<file path="src/rtl/sdram_arbiter.sv">
// Two-port fixed-priority arbiter in front of sdram_controller: port 0 wins by default,
// port 1 is forced through after STARVE_LIMIT consecutive port-0 grants while it waits.
module sdram_arbiter #(
  parameter int ADDR_W       = 25,
  parameter int DATA_W       = 8,
  parameter int STARVE_LIMIT = 4
) (
  input  logic              clk,
  input  logic              reset,
  input  logic              p0_req,
  input  logic              p0_we,
  input  logic [ADDR_W-1:0] p0_addr,
  input  logic [DATA_W-1:0] p0_wdata,
  output logic              p0_ack,
  output logic [DATA_W-1:0] p0_rdata,
  output logic              p0_rvalid,
  input  logic              p1_req,
  input  logic              p1_we,
  input  logic [ADDR_W-1:0] p1_addr,
  input  logic [DATA_W-1:0] p1_wdata,
  output logic              p1_ack,
  output logic [DATA_W-1:0] p1_rdata,
  output logic              p1_rvalid,
  output logic [ADDR_W-1:0] sd_addr,
  output logic [DATA_W-1:0] sd_wr_data,
  output logic              sd_wr_enable,
  output logic              sd_rd_enable,
  input  logic [DATA_W-1:0] sd_rd_data,
  input  logic              sd_rd_ready,
  input  logic              sd_busy
);

  localparam int CNT_W = $clog2(STARVE_LIMIT + 1);
  localparam logic [CNT_W-1:0] LIMIT = CNT_W'(STARVE_LIMIT);

  typedef enum logic [1:0] {IDLE, ACCEPT, COMPLETE} state_t;

  // Handshake: a port holds req (with we/addr/wdata stable) until a one-cycle ack;
  // ack coincides with the single-cycle controller enable; rvalid is a one-cycle
  // pulse and rdata holds until that port's next read returns.
  state_t           state, state_next;
  logic [CNT_W-1:0] streak;
  logic             op_we;
  logic             owner;
  logic             grant;
  logic             grant_port;
  logic             finish_read;

  always_ff @(posedge clk) begin
    if (reset) state <= IDLE;
    else       state <= state_next;
  end

  always_comb begin
    state_next  = state;
    grant       = 1'b0;
    grant_port  = 1'b0;
    finish_read = 1'b0;
    case (state)
      IDLE: begin
        if (!sd_busy && (p0_req || p1_req)) begin
          grant      = 1'b1;
          grant_port = p1_req && (!p0_req || streak == LIMIT);
          state_next = ACCEPT;
        end
      end
      ACCEPT: begin
        // A fast controller may return read data before busy is ever seen.
        if (!op_we && sd_rd_ready) begin
          finish_read = 1'b1;
          state_next  = IDLE;
        end else if (sd_busy) begin
          state_next = COMPLETE;
        end
      end
      COMPLETE: begin
        if (op_we) begin
          if (!sd_busy) state_next = IDLE;
        end else if (sd_rd_ready) begin
          finish_read = 1'b1;
          state_next  = IDLE;
        end
      end
      default: state_next = IDLE;
    endcase
  end

  always_ff @(posedge clk) begin
    if (reset) begin
      p0_ack       <= 1'b0;
      p1_ack       <= 1'b0;
      p0_rvalid    <= 1'b0;
      p1_rvalid    <= 1'b0;
      p0_rdata     <= '0;
      p1_rdata     <= '0;
      sd_addr      <= '0;
      sd_wr_data   <= '0;
      sd_wr_enable <= 1'b0;
      sd_rd_enable <= 1'b0;
      op_we        <= 1'b0;
      owner        <= 1'b0;
    end else begin
      p0_ack       <= 1'b0;
      p1_ack       <= 1'b0;
      p0_rvalid    <= 1'b0;
      p1_rvalid    <= 1'b0;
      sd_wr_enable <= 1'b0;
      sd_rd_enable <= 1'b0;
      if (grant) begin
        owner <= grant_port;
        if (grant_port) begin
          op_we        <= p1_we;
          sd_addr      <= p1_addr;
          sd_wr_data   <= p1_wdata;
          p1_ack       <= 1'b1;
          sd_wr_enable <= p1_we;
          sd_rd_enable <= !p1_we;
        end else begin
          op_we        <= p0_we;
          sd_addr      <= p0_addr;
          sd_wr_data   <= p0_wdata;
          p0_ack       <= 1'b1;
          sd_wr_enable <= p0_we;
          sd_rd_enable <= !p0_we;
        end
      end
      if (finish_read) begin
        if (owner) begin
          p1_rdata  <= sd_rd_data;
          p1_rvalid <= 1'b1;
        end else begin
          p0_rdata  <= sd_rd_data;
          p0_rvalid <= 1'b1;
        end
      end
    end
  end

  // Streak counts port-0 wins that happened while port 1 was waiting.
  always_ff @(posedge clk) begin
    if (reset || !p1_req) begin
      streak <= '0;
    end else if (grant && grant_port) begin
      streak <= '0;
    end else if (grant && streak != LIMIT) begin
      streak <= streak + CNT_W'(1);
    end
  end

endmodule
</file>
<file path="config.mk">
export PLATFORM = ihp-sg13g2
export DESIGN_NAME = sdram_arbiter
export DESIGN_NICKNAME = d
export VERILOG_FILES = /design/src/rtl/sdram_arbiter.sv
export SDC_FILE = /design/constraint.sdc
export NUM_CORES = 1
export LEC_CHECK = 0
export BUFFER_PORTS_ARGS = -buffer_cell sg13g2_buf_2
export CAP_MARGIN = 20
export CORE_UTILIZATION = 45
export DETAILED_ROUTE_END_ITERATION = 16
export PLACE_DENSITY = 0.9
export SLEW_MARGIN = 5
export SYNTH_ARGS = -nofsm -noshare
export SYNTH_HDL_FRONTEND = slang
export SYNTH_SLANG_ARGS = --single-unit
</file>
<file path="constraint.sdc">
create_clock -name clk -period 1.1 [get_ports clk]
set_clock_uncertainty 0.15 [all_clocks]
set_input_delay 0.22 -clock clk [delete_from_list [all_inputs] [get_ports clk]]
set_output_delay 0.22 -clock clk [all_outputs]
set_load 0.005 [all_outputs]
</file>
* Yosys cells after proc, flatten, opt, wreduce, memory -nomap -nowiden
Cells that the tools add are included.
** Cells by class
- Muxes and demuxes :: 23
- Add/sub/neg operators :: 1
- Shift-type cells :: 0
- Reduce and logical (&&, ||, !) cells :: 21
- Divide/modulo/power cells :: 0
- $mul :: 0
- Eq/ne operators :: 8
- $lt $le $gt $ge :: 0
- Bitwise operators :: 3
** Operators by type and width (number)
- 25-bit two-way mux :: 1
- 1-bit two-way mux :: 13
- 2-bit two-way mux :: 6
- 3-bit inequality test (second input constant) :: 4
- 8-bit two-way mux :: 1
- 1-bit zero test :: 6
- 2-bit one-hot mux with 3 select lines :: 1
- 2-bit OR reduction :: 3
- 1-bit logical AND :: 5
- 2-bit AND reduction :: 2
- 4-bit AND reduction :: 1
- 3-bit by 1-bit adder with 3-bit output (second input constant) :: 1
- 3-bit == test (second input constant) :: 1
- 1-bit logical OR :: 3
- 1-bit inverter :: 3
- 2-bit by 1-bit == test with 1-bit output (second input constant) :: 1
- 2-bit == test (second input constant) :: 1
- 2-bit zero test :: 1
- 2-bit inequality test (second input constant) :: 1
- 1-bit one-hot mux with 2 select lines :: 1
** Word-level totals
- Input bits :: 82
- Register bits :: 62
- Output and inout port bits :: 55
- ROM bits :: 0
- Memory bits (writable) :: 0
- Word-level logic and storage cells :: 70
- Memories kept :: 0
- Latch bits :: 0

* Logic depth before layout (Yosys ltp)
Gate-level depths: netlist of the first run.
- Depth after elaboration :: 7
- Depth in mapped cells :: 6
- Depth with buffers taken out :: 4

* Worst setup path before layout of the first run
No wires, ideal clock.
- Path type :: input to register
- Start :: input port p1_req
- End :: register sd_addr[20]
- Data required time :: 0.831 ns
- Stages :: 6
- Library setup time :: 0.119 ns
- Arrival :: 0.948 ns
- Buffers on the path :: 2
- Path slack :: -0.117 ns
- Path through :: nor2b_1 > a21o_1 > buf_8 > buf_2 > mux2_1 > a21o_1
** Between the ends
- Longest elaborated chain between the ends :: 5
- Elaborated cells on any way between the ends :: 8
- Those cells by class :: mux: 5; reduce/logical: 3
** Ends and longest elaborated chain
- start, declared :: RTL line 17 : input logic p1_req,
- 1-bit logical OR :: RTL line 61 : if (!sd_busy && (p0_req || p1_req)) begin
- 1-bit logical AND :: RTL line 61
- 1-bit two-way mux :: RTL line 61
- 1-bit two-way mux :: RTL line 59 : case (state)
- 25-bit two-way mux :: RTL line 111 : if (grant_port) begin
- end signal, assigned :: RTL line 113 : sd_addr <= p1_addr;
- end signal, assigned :: RTL line 120 : sd_addr <= p0_addr;
- end, declared :: RTL line 24 : output logic [ADDR_W-1:0] sd_addr,
Parallel ways exist; a longest one is shown, timed or not.
A chain may end at the register's enable or synchronous reset.

* Final worst setup path of the first run
- Start :: register state[1]
- End :: register p0_rdata[1]
** Between the ends
- Longest elaborated chain between the ends :: 3
- Elaborated cells on any way between the ends :: 4
- Those cells by class :: eq/ne: 2; mux: 1; reduce/logical: 1
** Ends and longest elaborated chain
- start, declared :: RTL line 41 : state_t state, state_next;
- start signal, assigned :: RTL line 51 : else state <= state_next;
- 2-bit == test or 2-bit by 1-bit == test with 1-bit output (tied branches) :: RTL line 59
- 1-bit one-hot mux with 2 select lines (*) :: RTL line 59
- 2-bit AND reduction (no line) (*)
- end signal, assigned :: RTL line 132 : p0_rdata <= sd_rd_data;
- end, declared :: RTL line 15 : output logic [DATA_W-1:0] p0_rdata,
Every way passes the cells marked *; elsewhere a longest branch is shown, timed or not.

==> results.rst, run 1 <==
.. list-table::
   :header-rows: 1

   * - Metric
     - Value
   * - Post-synthesis area per instance
     - 17.9 sq um
   * - Tot Pwr
     - 0.00566 W
   * - Via count of the routed design
     - 3114
   * - Final slew viol count
     - 0
   * - Maximum clock insertion buffer count
     - 2
   * - First DRT Iteration DRCs
     - 199
   * - Area of all sequential standard cells
     - 3040 sq um
   * - Worst-Skew Late Latency
     - 0.32 ns
   * - Via count of the first global-routing pass
     - 3252
   * - Worst slew pin tran
     - 0.223 ns
   * - Total clock sinks
     - 62
   * - Worst min-delay path category
     - in2reg
   * - Remaining max-slew budget at the tightest pin
     - 0.911
   * - Final antenna-violating net count
     - 0
   * - Clock period minus worst slack
     - 1.20 ns
   * - Combined global-route utilization of all metal layers
     - 0.0900
   * - Post-route worst setup slack
     - -0.0980 ns
   * - Hold Violations, Final
     - 0
   * - Failing checks
     - fanout limit, setup timing
   * - Remaining global-route overflow
     - 0
   * - Dominant cells by area after synthesis
     - sg13g2_dfrbpq_1 (53%), sg13g2_mux2_1 (10%), sg13g2_a21o_1 (7.1%)
   * - Leading cell type by number of instances after synthesis
     - sg13g2_dfrbpq_1
   * - Synth Instances
     - 319
   * - IO Port Bufs
     - 136
   * - Fill cell total of the finished layout
     - 525
   * - Maximum vdd drop
     - 11.6 mV
   * - Main flop type after synthesis
     - sg13g2_dfrbpq_1
   * - Outcome
     - finished, violations left
   * - Multi-input gate area in the final layout
     - 2370 sq um
   * - Top-area cell type share of the netlist area
     - 0.532
   * - Half-perimeter wire length of the detailed placement result
     - 11300 um
   * - Static Leakage
     - 292 nW
   * - Global-route wire length before repair
     - 21800 um
   * - Final Net Count
     - 684
   * - Smallest hold slack
     - 0.0320 ns
   * - Starting density of the core
     - 0.464
   * - Clock buffer count from CTS
     - 17
   * - Remaining routing DRC violations
     - 0
   * - Crit path launch type
     - flop
   * - Detailed-routing iteration count for the pre-antenna-repair pass
     - 4
   * - I/O Pins
     - 137
   * - Data required time at the worst endpoint
     - 1.14 ns
   * - Routed wirelength normalized by instance count
     - 24.5 um
   * - Taps Inserted
     - 0
   * - Summed instance area of the synthesized netlist
     - 5710 sq um
   * - # rows
     - 29
   * - Parity-gate share of the synthesized area counting xor and xnor cells
     - 0.00254
   * - Final wirelength
     - 14700 um
   * - Maximum number of pins on one net before global-route repair
     - 17
   * - Diode count
     - 0
   * - Top cell types by occurrence after synthesis
     - sg13g2_dfrbpq_1 (62), sg13g2_inv_1 (37), sg13g2_nor3_1 (33)
   * - Areal power density over the cells
     - 634 nW/um^2
   * - Combinational family with the most area after synthesis
     - simple AND/OR/NAND/NOR gates
   * - Die area
     - 21800 sq um
   * - Gp weighted congestion
     - 0.618
   * - Register-to-Register Path Depth
     - 7
   * - Share of post-route cells with drive strength above 1
     - 0.379
   * - Clock transition time at the flip-flop clock pins of the worst setup and hold paths
     - 0.03 ns
   * - TritonCTS clock tree
     - done
   * - CP Class
     - reg2reg
   * - Max Fclk
     - 835 MHz
   * - Number of cells traversed by the worst hold path
     - 4
   * - Chip Width
     - 148 um
   * - Clk root buf
     - sg13g2_buf_4
   * - Number of levels the H-tree was split into
     - 4
   * - Count of yosys warnings during synthesis
     - 1
   * - Data arrival at the endpoint of the critical path
     - 1.24 ns
   * - Fraction of synthesized area in multiplexers
     - 0.102
   * - Synth cell types
     - 28
   * - Height of the die
     - 148 um
   * - Core footprint
     - 12300 sq um
   * - Compound-cell area share of the yosys netlist
     - 0.127
   * - Vias per std cell
     - 5.17
   * - Antenna violations before repair
     - 0
   * - Synth-to-Final Area Change
     - 56.2%
   * - Flops & latches, synth
     - 62
   * - Number of max-fanout violations in the final report
     - 1
   * - Setup repair after global routing missed its margin
     - true
   * - Simple-gate portion of the synthesized area
     - 0.157
   * - Sequential element share of the synthesized area
     - 0.532
   * - Final worst path period share
     - 1.09
   * - Max-cap viol count
     - 0
   * - Maximum fanout encountered on the critical timing path
     - 8
   * - Capturing element type of the critical path
     - flop
   * - Top cell type by total area after synthesis
     - sg13g2_dfrbpq_1
   * - Number of setup violations in the final report
     - 51
cells by family (layout without fill, tap and decap cells):
kind of cell	count (synthesis)	count (layout)
compound gates	65	65
xor+xnor	1	1
buf+inv	59	281
flops	62	62
mux	32	32
other cells	1	62
simple gates	99	99
critical path: stages (launching register included):
cell and delay (ns):
sg13g2_dfrbpq_1 0.17, sg13g2_buf_2 0.08, sg13g2_xnor2_1 0.12, sg13g2_buf_1 0.09, sg13g2_nor3_2 0.15, sg13g2_buf_8 0.14
sg13g2_nand2b_1 0.10, sg13g2_a21oi_2 0.07
final cells by class:
class / instances / share of cell area
Multi-Input combinational cell: 197 / 0.266
Timing Repair Buffer: 225 / 0.276
Clock buffer: 17 / 0.0439
Clock inverter: 2 / 0.00122
Tie cell: 62 / 0.0504
Sequential cell: 62 / 0.341
Inverter: 37 / 0.0226
final timing paths:
check,to,slack [ns],start
worst max-delay path,p0_rdata[1],-0.1,state[1]
worst min-delay path,state[1],0.03,sd_busy
worst max register to register,p0_rdata[1],-0.1,state[1]
worst min register to register,p0_rdata[3],0.15,p0_rdata[3]
repair_timing:
item	CTS	global route
endpoints found under the hold margin	20	0
hold buffers	14	0
resized for setup	20	48
setup endpoints to repair	50	58
cloned	0	0
setup buffers	10	5
pin swaps	28	16
cells in the final DEF, fill, tap and decap left out:
cell type / instances
sg13g2_nand3_1: 1
sg13g2_a21oi_2: 17
sg13g2_tiehi: 62
sg13g2_buf_4: 7
sg13g2_a22oi_1: 1
sg13g2_and2_1: 4
sg13g2_nor2b_1: 1
sg13g2_nor4_2: 1
sg13g2_or4_1: 3
sg13g2_or2_1: 2
sg13g2_nand2b_1: 10
sg13g2_dlygate4sd3_1: 14
sg13g2_nand2_2: 12
sg13g2_o21ai_1: 4
sg13g2_or3_1: 1
sg13g2_xnor2_1: 1
sg13g2_dfrbpq_2: 1
sg13g2_nor3_1: 32
sg13g2_mux2_1: 32
sg13g2_buf_16: 3
sg13g2_dfrbpq_1: 61
sg13g2_or3_2: 1
sg13g2_buf_2: 145
sg13g2_buf_8: 33
sg13g2_buf_1: 40
sg13g2_nor2_1: 6
sg13g2_a221oi_1: 3
sg13g2_inv_1: 39
sg13g2_a21o_1: 31
sg13g2_a21o_2: 1
sg13g2_nor2b_2: 3
sg13g2_nand2_1: 17
sg13g2_nor3_2: 4
sg13g2_nand4_1: 1
sg13g2_a21oi_1: 8
stage by stage:
stage                     cells  utilization  instance area, sq um  TNS [ns]  setup WS (ns)
final                       602        0.725                  8920     -3.25        -0.0980
after detailed placement    555        0.630                  7760     -8.58         -0.240
after CTS                   598        0.700                  8620     -2.64        -0.0883
after floorplan             380            -                  6270     -2.67        -0.0856
after global routing        602        0.725                  8920     -6.29         -0.166
after global placement      555        0.630                  7760     -6.78         -0.193
metal layers:
metal,routed length (um),share of wire,track usage
Metal5,0,0,0
Metal4,672,0.046,0.00275
Metal3,5990,0.41,0.133
Metal2,8090,0.55,0.237
sequential cells by signal (all words and copies together) (netlist names):
name          count
p1_rvalid         1
p0_ack            1
p1_ack            1
owner             1
sd_wr_data        8
p1_rdata          8
p0_rvalid         1
p0_rdata          8
state             2
streak            3
sd_wr_enable      1
op_we             1
sd_rd_enable      1
sd_addr          25
where the power goes:
group / internal [W] / switching (W)
combinational: 0.000413 / 0.000297
sequential: 0.00319 / 0.0000350
clock: 0.00110 / 0.000623
Power figures use the tool's default switching activity.
==> run 2: changes to the inputs <==
--- a/config.mk
+++ b/config.mk
@@ -7,9 +7,9 @@
 export LEC_CHECK = 0
 export BUFFER_PORTS_ARGS = -buffer_cell sg13g2_buf_2
 export CAP_MARGIN = 20
-export CORE_UTILIZATION = 45
+export CORE_UTILIZATION = 50
 export DETAILED_ROUTE_END_ITERATION = 16
-export PLACE_DENSITY = 0.9
+export PLACE_DENSITY = 0.94
 export SLEW_MARGIN = 5
 export SYNTH_ARGS = -nofsm -noshare
 export SYNTH_HDL_FRONTEND = slang
==> constraint.sdc (replaced) <==
create_clock -name clk -period 1.3 [get_ports clk]
set_clock_uncertainty 0.15 [all_clocks]
set_input_delay 0.26 -clock clk [delete_from_list [all_inputs] [get_ports clk]]
set_output_delay 0.26 -clock clk [all_outputs]
set_load 0.005 [all_outputs]
==> run 2 against run 1 <==
The flow finishes with violations (fanout limit). Largest power group unchanged. Core utilization up 2.2 points. Worst setup slack better by 0.18 ns. Clock power down 16%. First-iteration DRC count up 29%. Via count down 5.4%. Final cell count down 5.6%. Global-route usage up 0.88 points. Worst hold slack better by 0.0012 ns. Clock-buffer cell count unchanged. Flip-flop and latch count unchanged. Combinational power down 31%.
==> results.rst, run 2 (same netlist as run 1, synthesis figures left out) <==
.. list-table::
   :header-rows: 1

   * - Metric
     - Value
   * - Total negative slack for setup checks
     - 0 ns (+3.25 ns)
   * - Fill cell total of the finished layout
     - 460 (-12%)
   * - Areal power density over the cells
     - 576 nW/um^2 (-9.2%)
   * - Maximum clock insertion buffer count
     - 2 (unchanged)
   * - Hold Violations, Final
     - 0 (unchanged)
   * - Gp weighted congestion
     - 0.593 (-4.1%)
   * - Number of max-fanout violations in the final report
     - 1 (unchanged)
   * - Max Fclk
     - 822 MHz (-1.5%)
   * - Clock group share of total power
     - 0.311 (+0.007)
   * - Internal portion of total power
     - 0.00390 W (-17%)
   * - Data arrival at the endpoint of the critical path
     - 1.26 ns (+0.02 ns)
   * - Half-perimeter wire length of the detailed placement result
     - 11000 um (-2.3%)
   * - # rows
     - 27 (-6.9%)
   * - Metal4 routed wirelength
     - 514 um (-24%)
   * - Area of all sequential standard cells
     - 3040 sq um (about the same)
   * - Flip-flop count of the largest register after layout
     - 25 (unchanged)
   * - Multi-input gate area in the final layout
     - 2220 sq um (-6.5%)
   * - Crit-path cells
     - or2_1 -> or3_2 -> or4_1 -> a21oi_1
   * - Routed wirelength normalized by instance count
     - 25.3 um (+3.4%)
   * - Worst slew pin tran
     - 0.259 ns (+0.0361 ns)
   * - Sequential share of power
     - 0.584 (+0.013)
   * - Proportion of total power due to net switching
     - 0.167 (-0.00145)
   * - Tot Pwr
     - 0.00468 W (-17%)
   * - Capturing element type of the critical path
     - flop
   * - Starting density of the core
     - 0.525 (+0.0613)
   * - Slowest CP cell
     - sg13g2_or3_2
   * - Post-route worst setup slack
     - 0.0831 ns (+0.181 ns)
   * - Chip Width
     - 142 um (-3.9%)
   * - Vias per std cell
     - 5.19 (+0.27%)
   * - Share of post-route cells with drive strength above 1
     - 0.308 (-0.0706)
   * - Remaining global-route overflow
     - 0 (unchanged)
   * - TritonCTS clock tree
     - done
   * - Static Leakage
     - 232 nW (-20%)
   * - Worst min-delay path category
     - in2reg
   * - Detailed-routing wirelength on Metal2
     - 8040 um (-0.57%)
   * - Number of buffer and inverter stages on the critical path
     - 0 (-3)
   * - Height of the die
     - 142 um (-3.9%)
   * - Taps Inserted
     - 0 (unchanged)
   * - Final slew viol count
     - 0 (unchanged)
   * - Total clock sinks
     - 62 (unchanged)
   * - Via count of the routed design
     - 2946 (-5.4%)
   * - Number of levels the H-tree was split into
     - 4 (unchanged)
   * - Most common library cell in the layout ignoring fill and taps
     - sg13g2_buf_2
   * - Worst-Skew Late Latency
     - 0.33 ns (about the same)
   * - Clock buffer count from CTS
     - 17 (unchanged)
   * - Failing checks
     - fanout limit
   * - Antenna violations before repair
     - 0 (unchanged)
   * - Synth-to-Final Area Change
     - 42.2%
   * - Setup WS pre-CTS
     - -0.0877 ns (+0.152 ns)
   * - Final worst path period share
     - 0.936 (-0.153)
   * - Maximum number of pins on one net before global-route repair
     - 17 (unchanged)
   * - Fraction of power consumed by combinational cells
     - 0.105 (-0.020)
   * - Highest-count cells in the layout ignoring fill and taps
     - sg13g2_buf_2 (147), sg13g2_dfrbpq_1 (62), sg13g2_tiehi (62)
   * - Final antenna-violating net count
     - 0 (unchanged)
   * - Final wirelength
     - 14400 um (-2.5%)
   * - Via count of the first global-routing pass
     - 3089 (-5.0%)
   * - Maximum fanout encountered on the critical timing path
     - 8 (unchanged)
   * - Clk root buf
     - sg13g2_buf_4
   * - Diode count
     - 0 (unchanged)
   * - Final Net Count
     - 650 (-5.0%)
   * - Number of setup violations in the final report
     - 0 (-100%)
   * - Register with the most flip-flops
     - sd_addr
   * - Remaining routing DRC violations
     - 0 (unchanged)
   * - Detailed-routing iteration count for the pre-antenna-repair pass
     - 4 (unchanged)
   * - Combined global-route utilization of all metal layers
     - 0.0988 (+0.00884)
   * - Kind of cell adding the most delay to the critical path
     - simple AND/OR/NAND/NOR gates
   * - Maximum vdd drop
     - 7.17 mV (-38%)
   * - Global-route wire length before repair
     - 21600 um (-0.99%)
   * - CP Class
     - reg2reg
   * - Core footprint
     - 10900 sq um (-12%)
   * - Metal3 wire len
     - 5830 um (-2.6%)
   * - Setup repair after global routing missed its margin
     - false
   * - Remaining max-slew budget at the tightest pin
     - 0.897 (-0.0144)
   * - Data required time at the worst endpoint
     - 1.35 ns (+0.21 ns)
   * - Clock period minus worst slack
     - 1.22 ns (+0.0188 ns)
   * - Die area
     - 20100 sq um (-7.7%)
   * - IO Port Bufs
     - 136 (unchanged)
   * - Crit path launch type
     - flop
   * - I/O Pins
     - 137 (unchanged)
   * - First DRT Iteration DRCs
     - 256 (+29%)
   * - Power dissipated by switching net loads
     - 0.000783 W (-18%)
   * - Final core area utilization
     - 0.747 (+0.0224)
   * - Clock transition time at the flip-flop clock pins of the worst setup and hold paths
     - 0.03 ns (about the same)
   * - Max-cap viol count
     - 0 (unchanged)
   * - Biggest cell delay along the critical path
     - 0.26 ns (+0.09 ns)
   * - Outcome
     - finished, violations left
==> run 2: power by group through the flow <==
stage / Clock [W] / Sequential [W] / Combinational, W
floorplan: 0 / 0.00275 / 0.000238
global placement: 0 / 0.00275 / 0.000433
detailed placement: 0 / 0.00276 / 0.000454
CTS: 0.00148 / 0.00273 / 0.000481
global route: 0.00157 / 0.00274 / 0.000537
finish: 0.00145 / 0.00273 / 0.000491
==> run 2: through the flow <==
step	instances	area [sq um]	hold WS, ns
2_1_floorplan	380	6160	0.134
3_3_place_gp	535	7500	0.136
3_5_place_dp	535	7500	0.141
4_1_cts	566	8100	0.0194
5_1_grt	568	8120	0.0192
6_report	568	8120	0.0332
==> run 2: per-layer routing <==
layer / share of wire / global-route usage
Metal2: 0.56 / 0.265
Metal3: 0.41 / 0.141
Metal4: 0.036 / 0.00323
Metal5: 0 / 0
==> run 2: layout make-up <==
class / instances / share of cell area
Clock inverter: 2 / 0.00134
Inverter: 37 / 0.0248
Timing Repair Buffer: 191 / 0.224
Sequential cell: 62 / 0.374
Clock buffer: 17 / 0.0482
Tie cell: 62 / 0.0554
Multi-Input combinational cell: 197 / 0.273
==> run 2: path summary, 6_finish.rpt <==
| kind | start | to | slack (ns) | cells after the start |
|---|---|---|---|---|
| worst min register to register | p0_rdata[4] | p0_rdata[4] | 0.15 | 2 |
| worst max-delay path | state[1] | streak[2] | 0.08 | 4 |
| worst min-delay path | p0_addr[24] | sd_addr[24] | 0.03 | 3 |
| worst max register to register | state[1] | streak[2] | 0.08 | 4 |
==> run 2: worst register-to-register path, stage by stage, from the launching register on <==
cell and delay, ns:
sg13g2_dfrbpq_1 0.21, sg13g2_or2_1 0.16, sg13g2_or3_2 0.26, sg13g2_or4_1 0.23, sg13g2_a21oi_1 0.08
==> run 2: timing repair <==
item | CTS | global route
hold buffers | 12 | 0
setup endpoints to repair | 0 | 34
setup buffers | 0 | 2
gates resized for setup | 0 | 3
endpoints found under the hold margin | 20 | 0
==> run 3: changes to the inputs <==
--- a/config.mk
+++ b/config.mk
@@ -7,6 +7,8 @@
 export LEC_CHECK = 0
 export BUFFER_PORTS_ARGS = -buffer_cell sg13g2_buf_2
 export CAP_MARGIN = 20
+export CORE_ASPECT_RATIO = 1.4
+export CORE_MARGIN = 17
 export CORE_UTILIZATION = 50
 export DETAILED_ROUTE_END_ITERATION = 16
 export PLACE_DENSITY = 0.94
==> run 3 against run 2 <==
The flow still finishes with violations (fanout limit). Combinational power rose by 8.1%. Via count up 9.2%. Flip-flop and latch count is the same. Final cell count is 1.4% higher. Register-to-register slack worse by 0.03 ns. Non-clock buffer count rose by 8. Sequential share of layout area down 0.73 points. Highest routed layer is now Metal5.
==> results.rst, run 3 (same netlist as run 1, synthesis figures left out) <==
.. list-table::
   :header-rows: 1

   * - Metric
     - Value
   * - Outcome
     - finished, violations left
   * - Failing checks
     - fanout limit
   * - Data required time at the worst endpoint
     - 1.34 ns (about the same)
   * - Clock buffer count from CTS
     - 17 (unchanged)
   * - Areal power density over the cells
     - 572 nW/um^2 (-0.65%)
   * - Fill cell total of the finished layout
     - 398 (-13%)
   * - Static Leakage
     - 235 nW (+1.4%)
   * - Worst slew pin tran
     - 0.309 ns (+0.0493 ns)
   * - Number of max-fanout violations in the final report
     - 1 (unchanged)
   * - Chip Width
     - 124 um (-12%)
   * - Diode count
     - 0 (unchanged)
   * - Number of buffer and inverter stages on the critical path
     - 1 (+1)
   * - Total clock sinks
     - 62 (unchanged)
   * - Worst-Skew Late Latency
     - 0.33 ns (about the same)
   * - Half-perimeter wire length of the detailed placement result
     - 11300 um (+2.8%)
   * - Combined global-route utilization of all metal layers
     - 0.113 (+0.0144)
   * - Most common library cell in the layout ignoring fill and taps
     - sg13g2_buf_2
   * - Synth-to-Final Area Change
     - 45.1%
   * - Maximum fanout encountered on the critical timing path
     - 8 (unchanged)
   * - Register with the most flip-flops
     - sd_addr
   * - Detailed-routing iteration count for the pre-antenna-repair pass
     - 4 (unchanged)
   * - Number of levels the H-tree was split into
     - 4 (unchanged)
   * - Routed wirelength normalized by instance count
     - 27.8 um (+9.9%)
   * - CP Class
     - reg2reg
   * - Post-Layout Cell Count
     - 576 (+1.4%)
   * - TritonCTS clock tree
     - done
   * - Maximum clock insertion buffer count
     - 2 (unchanged)
   * - Smallest hold slack
     - 0.0188 ns (-0.0144 ns)
   * - Gp weighted congestion
     - 0.600 (+1.2%)
   * - I/O Pins
     - 137 (unchanged)
   * - Flip-flop count of the largest register after layout
     - 25 (unchanged)
   * - Multi-input gate area in the final layout
     - 2220 sq um (+0.16%)
   * - Worst hold path startpoint
     - p0_we
   * - Clock transition time at the flip-flop clock pins of the worst setup and hold paths
     - 0.03 ns (about the same)
   * - Maximum number of pins on one net before global-route repair
     - 17 (unchanged)
   * - Depth of the critical timing path with buffers and inverters included
     - 5 (+1)
   * - Height of the die
     - 160 um (+13%)
   * - Remaining global-route overflow
     - 0 (unchanged)
   * - Setup slack, reg-to-reg
     - 0.05 ns (-0.03 ns)
   * - Max-cap viol count
     - 0 (unchanged)
   * - Register-to-Register Path Depth
     - 5 (+1)
   * - Area of all sequential standard cells
     - 3040 sq um (about the same)
   * - Worst min-delay path category
     - in2reg
   * - Starting density of the core
     - 0.526 (+0.000878)
   * - Tot Pwr
     - 0.00475 W (+1.4%)
   * - Final wirelength
     - 16000 um (+11%)
   * - Global-route wire length before repair
     - 24000 um (+11%)
   * - Vias per std cell
     - 5.59 (+7.7%)
   * - Sequential share of power
     - 0.577 (-0.007)
   * - Max Fclk
     - 802 MHz (-2.4%)
   * - Final antenna-violating net count
     - 0 (unchanged)
   * - Core footprint
     - 10900 sq um (-0.17%)
   * - Clk root buf
     - sg13g2_buf_4
   * - Total negative slack for setup checks
     - 0 ns (unchanged)
   * - Slowest CP cell
     - sg13g2_nor3_2
   * - Capturing element type of the critical path
     - flop
   * - Hold Violations, Final
     - 0 (unchanged)
   * - Remaining routing DRC violations
     - 0 (unchanged)
   * - Highest-count cells in the layout ignoring fill and taps
     - sg13g2_buf_2 (142), sg13g2_tiehi (62), sg13g2_dfrbpq_1 (61)
   * - Crit. Startpoint
     - op_we
   * - Biggest cell delay along the critical path
     - 0.28 ns (+0.02 ns)
   * - Proportion of total power due to net switching
     - 0.174 (+0.00661)
   * - Kind of cell adding the most delay to the critical path
     - simple AND/OR/NAND/NOR gates
   * - Number of cells traversed by the worst hold path
     - 3 (unchanged)
   * - Remaining max-slew budget at the tightest pin
     - 0.877 (-0.0197)
   * - Final slew viol count
     - 0 (unchanged)
   * - Antenna violations before repair
     - 0 (unchanged)
   * - Launch instance of the worst register-to-register path
     - op_we
   * - Data arrival at the endpoint of the critical path
     - 1.28 ns (+0.02 ns)
   * - Taps Inserted
     - 0 (unchanged)
   * - Metal4 routed wirelength
     - 1250 um (+140%)
   * - Setup repair after global routing missed its margin
     - false
   * - Final Net Count
     - 658 (+1.2%)
   * - Final worst path period share
     - 0.959 (+0.0228)
   * - Share of post-route cells with drive strength above 1
     - 0.307 (-0.000807)
   * - Via count of the first global-routing pass
     - 3279 (+6.2%)
   * - Number of setup violations in the final report
     - 0 (unchanged)
   * - Crit path launch type
     - flop
   * - Via count of the routed design
     - 3218 (+9.2%)
   * - Internal portion of total power
     - 0.00392 W (+0.58%)
   * - Crit-path cells
     - nand2b_1 -> buf_1 -> nor3_2 -> nand2_1 -> a21oi_1
   * - Maximum vdd drop
     - 7.08 mV (-1.2%)
   * - Power dissipated by switching net loads
     - 0.000825 W (+5.4%)
   * - IO Port Bufs
     - 136 (unchanged)
   * - Clock group share of total power
     - 0.311 (about the same)
   * - First DRT Iteration DRCs
     - 329 (+29%)
   * - Metal3 wire len
     - 6290 um (+7.9%)
   * - Die area
     - 20000 sq um (-0.89%)
   * - Clock period minus worst slack
     - 1.25 ns (+0.0296 ns)
   * - # rows
     - 32 (+19%)
   * - Number of cells after detailed placement
     - 541 (+1.1%)
   * - Detailed-routing wirelength on Metal2
     - 8450 um (+5.1%)
   * - Fraction of power consumed by combinational cells
     - 0.112 (+0.007)
[run 3: cell types whose count changed in the layout (fill, tap and decap cells not counted), sizes merged]
cell / before / now
buf: 196 / 203
dlygate4sd3: 12 / 13
[run 3: path summary, 6_finish.rpt]
check                       end
setup / recovery    p1_rdata[4]
hold / removal            op_we
setup reg to reg    p1_rdata[4]
hold reg to reg   sd_wr_data[7]
[run 3: tightest hold or removal path, delay by kind of cell]
| family | cells | cell delay, ns |
|---|---|---|
| buf+inv | 1 | 0.06 |
| compound gates | 2 | 0.13 |
[run 3: what timing repair did]
action,CTS,global route
endpoints found under the setup margin,8,24
resized for setup,1,6
hold buffers,13,0
hold endpoints to repair,19,0
setup buffers,0,3
pin swaps,0,4
[run 3: area by class of cell]
cell class / count / share of cell area
Inverter: 37 / 0.0243
Timing Repair Buffer: 199 / 0.239
Sequential cell: 62 / 0.367
Clock buffer: 17 / 0.0473
Clock inverter: 2 / 0.00131
Tie cell: 62 / 0.0543
Multi-Input combinational cell: 197 / 0.268
[run 3: layer usage]
metal | vias up | GRT usage | part of all wire
Metal5 | - | 0 | 0.0020
Metal1 | 1580 | - | -
Metal4 | 4 | 0.0157 | 0.078
Metal2 | 1468 | 0.310 | 0.53
Metal3 | 166 | 0.150 | 0.39
[run 3: per-stage QoR]
step / setup WS (ns) / util / cell area, sq um
floorplan: 0.0431 / - / 6160
global placement: -0.0575 / 0.703 / 7630
detailed placement: -0.0799 / 0.703 / 7630
CTS: 0.0225 / 0.760 / 8250
global route: 0.00124 / 0.764 / 8290
finish: 0.0535 / 0.764 / 8290
[run 3: power groups by stage]
stage          registers (W)  clock network [W]  logic (W)
2_1_floorplan        0.00275                  0   0.000238
3_3_place_gp         0.00275                  0   0.000454
3_5_place_dp         0.00276                  0   0.000474
4_1_cts              0.00274            0.00147   0.000509
5_1_grt              0.00274            0.00159   0.000575
6_report             0.00274            0.00148   0.000531
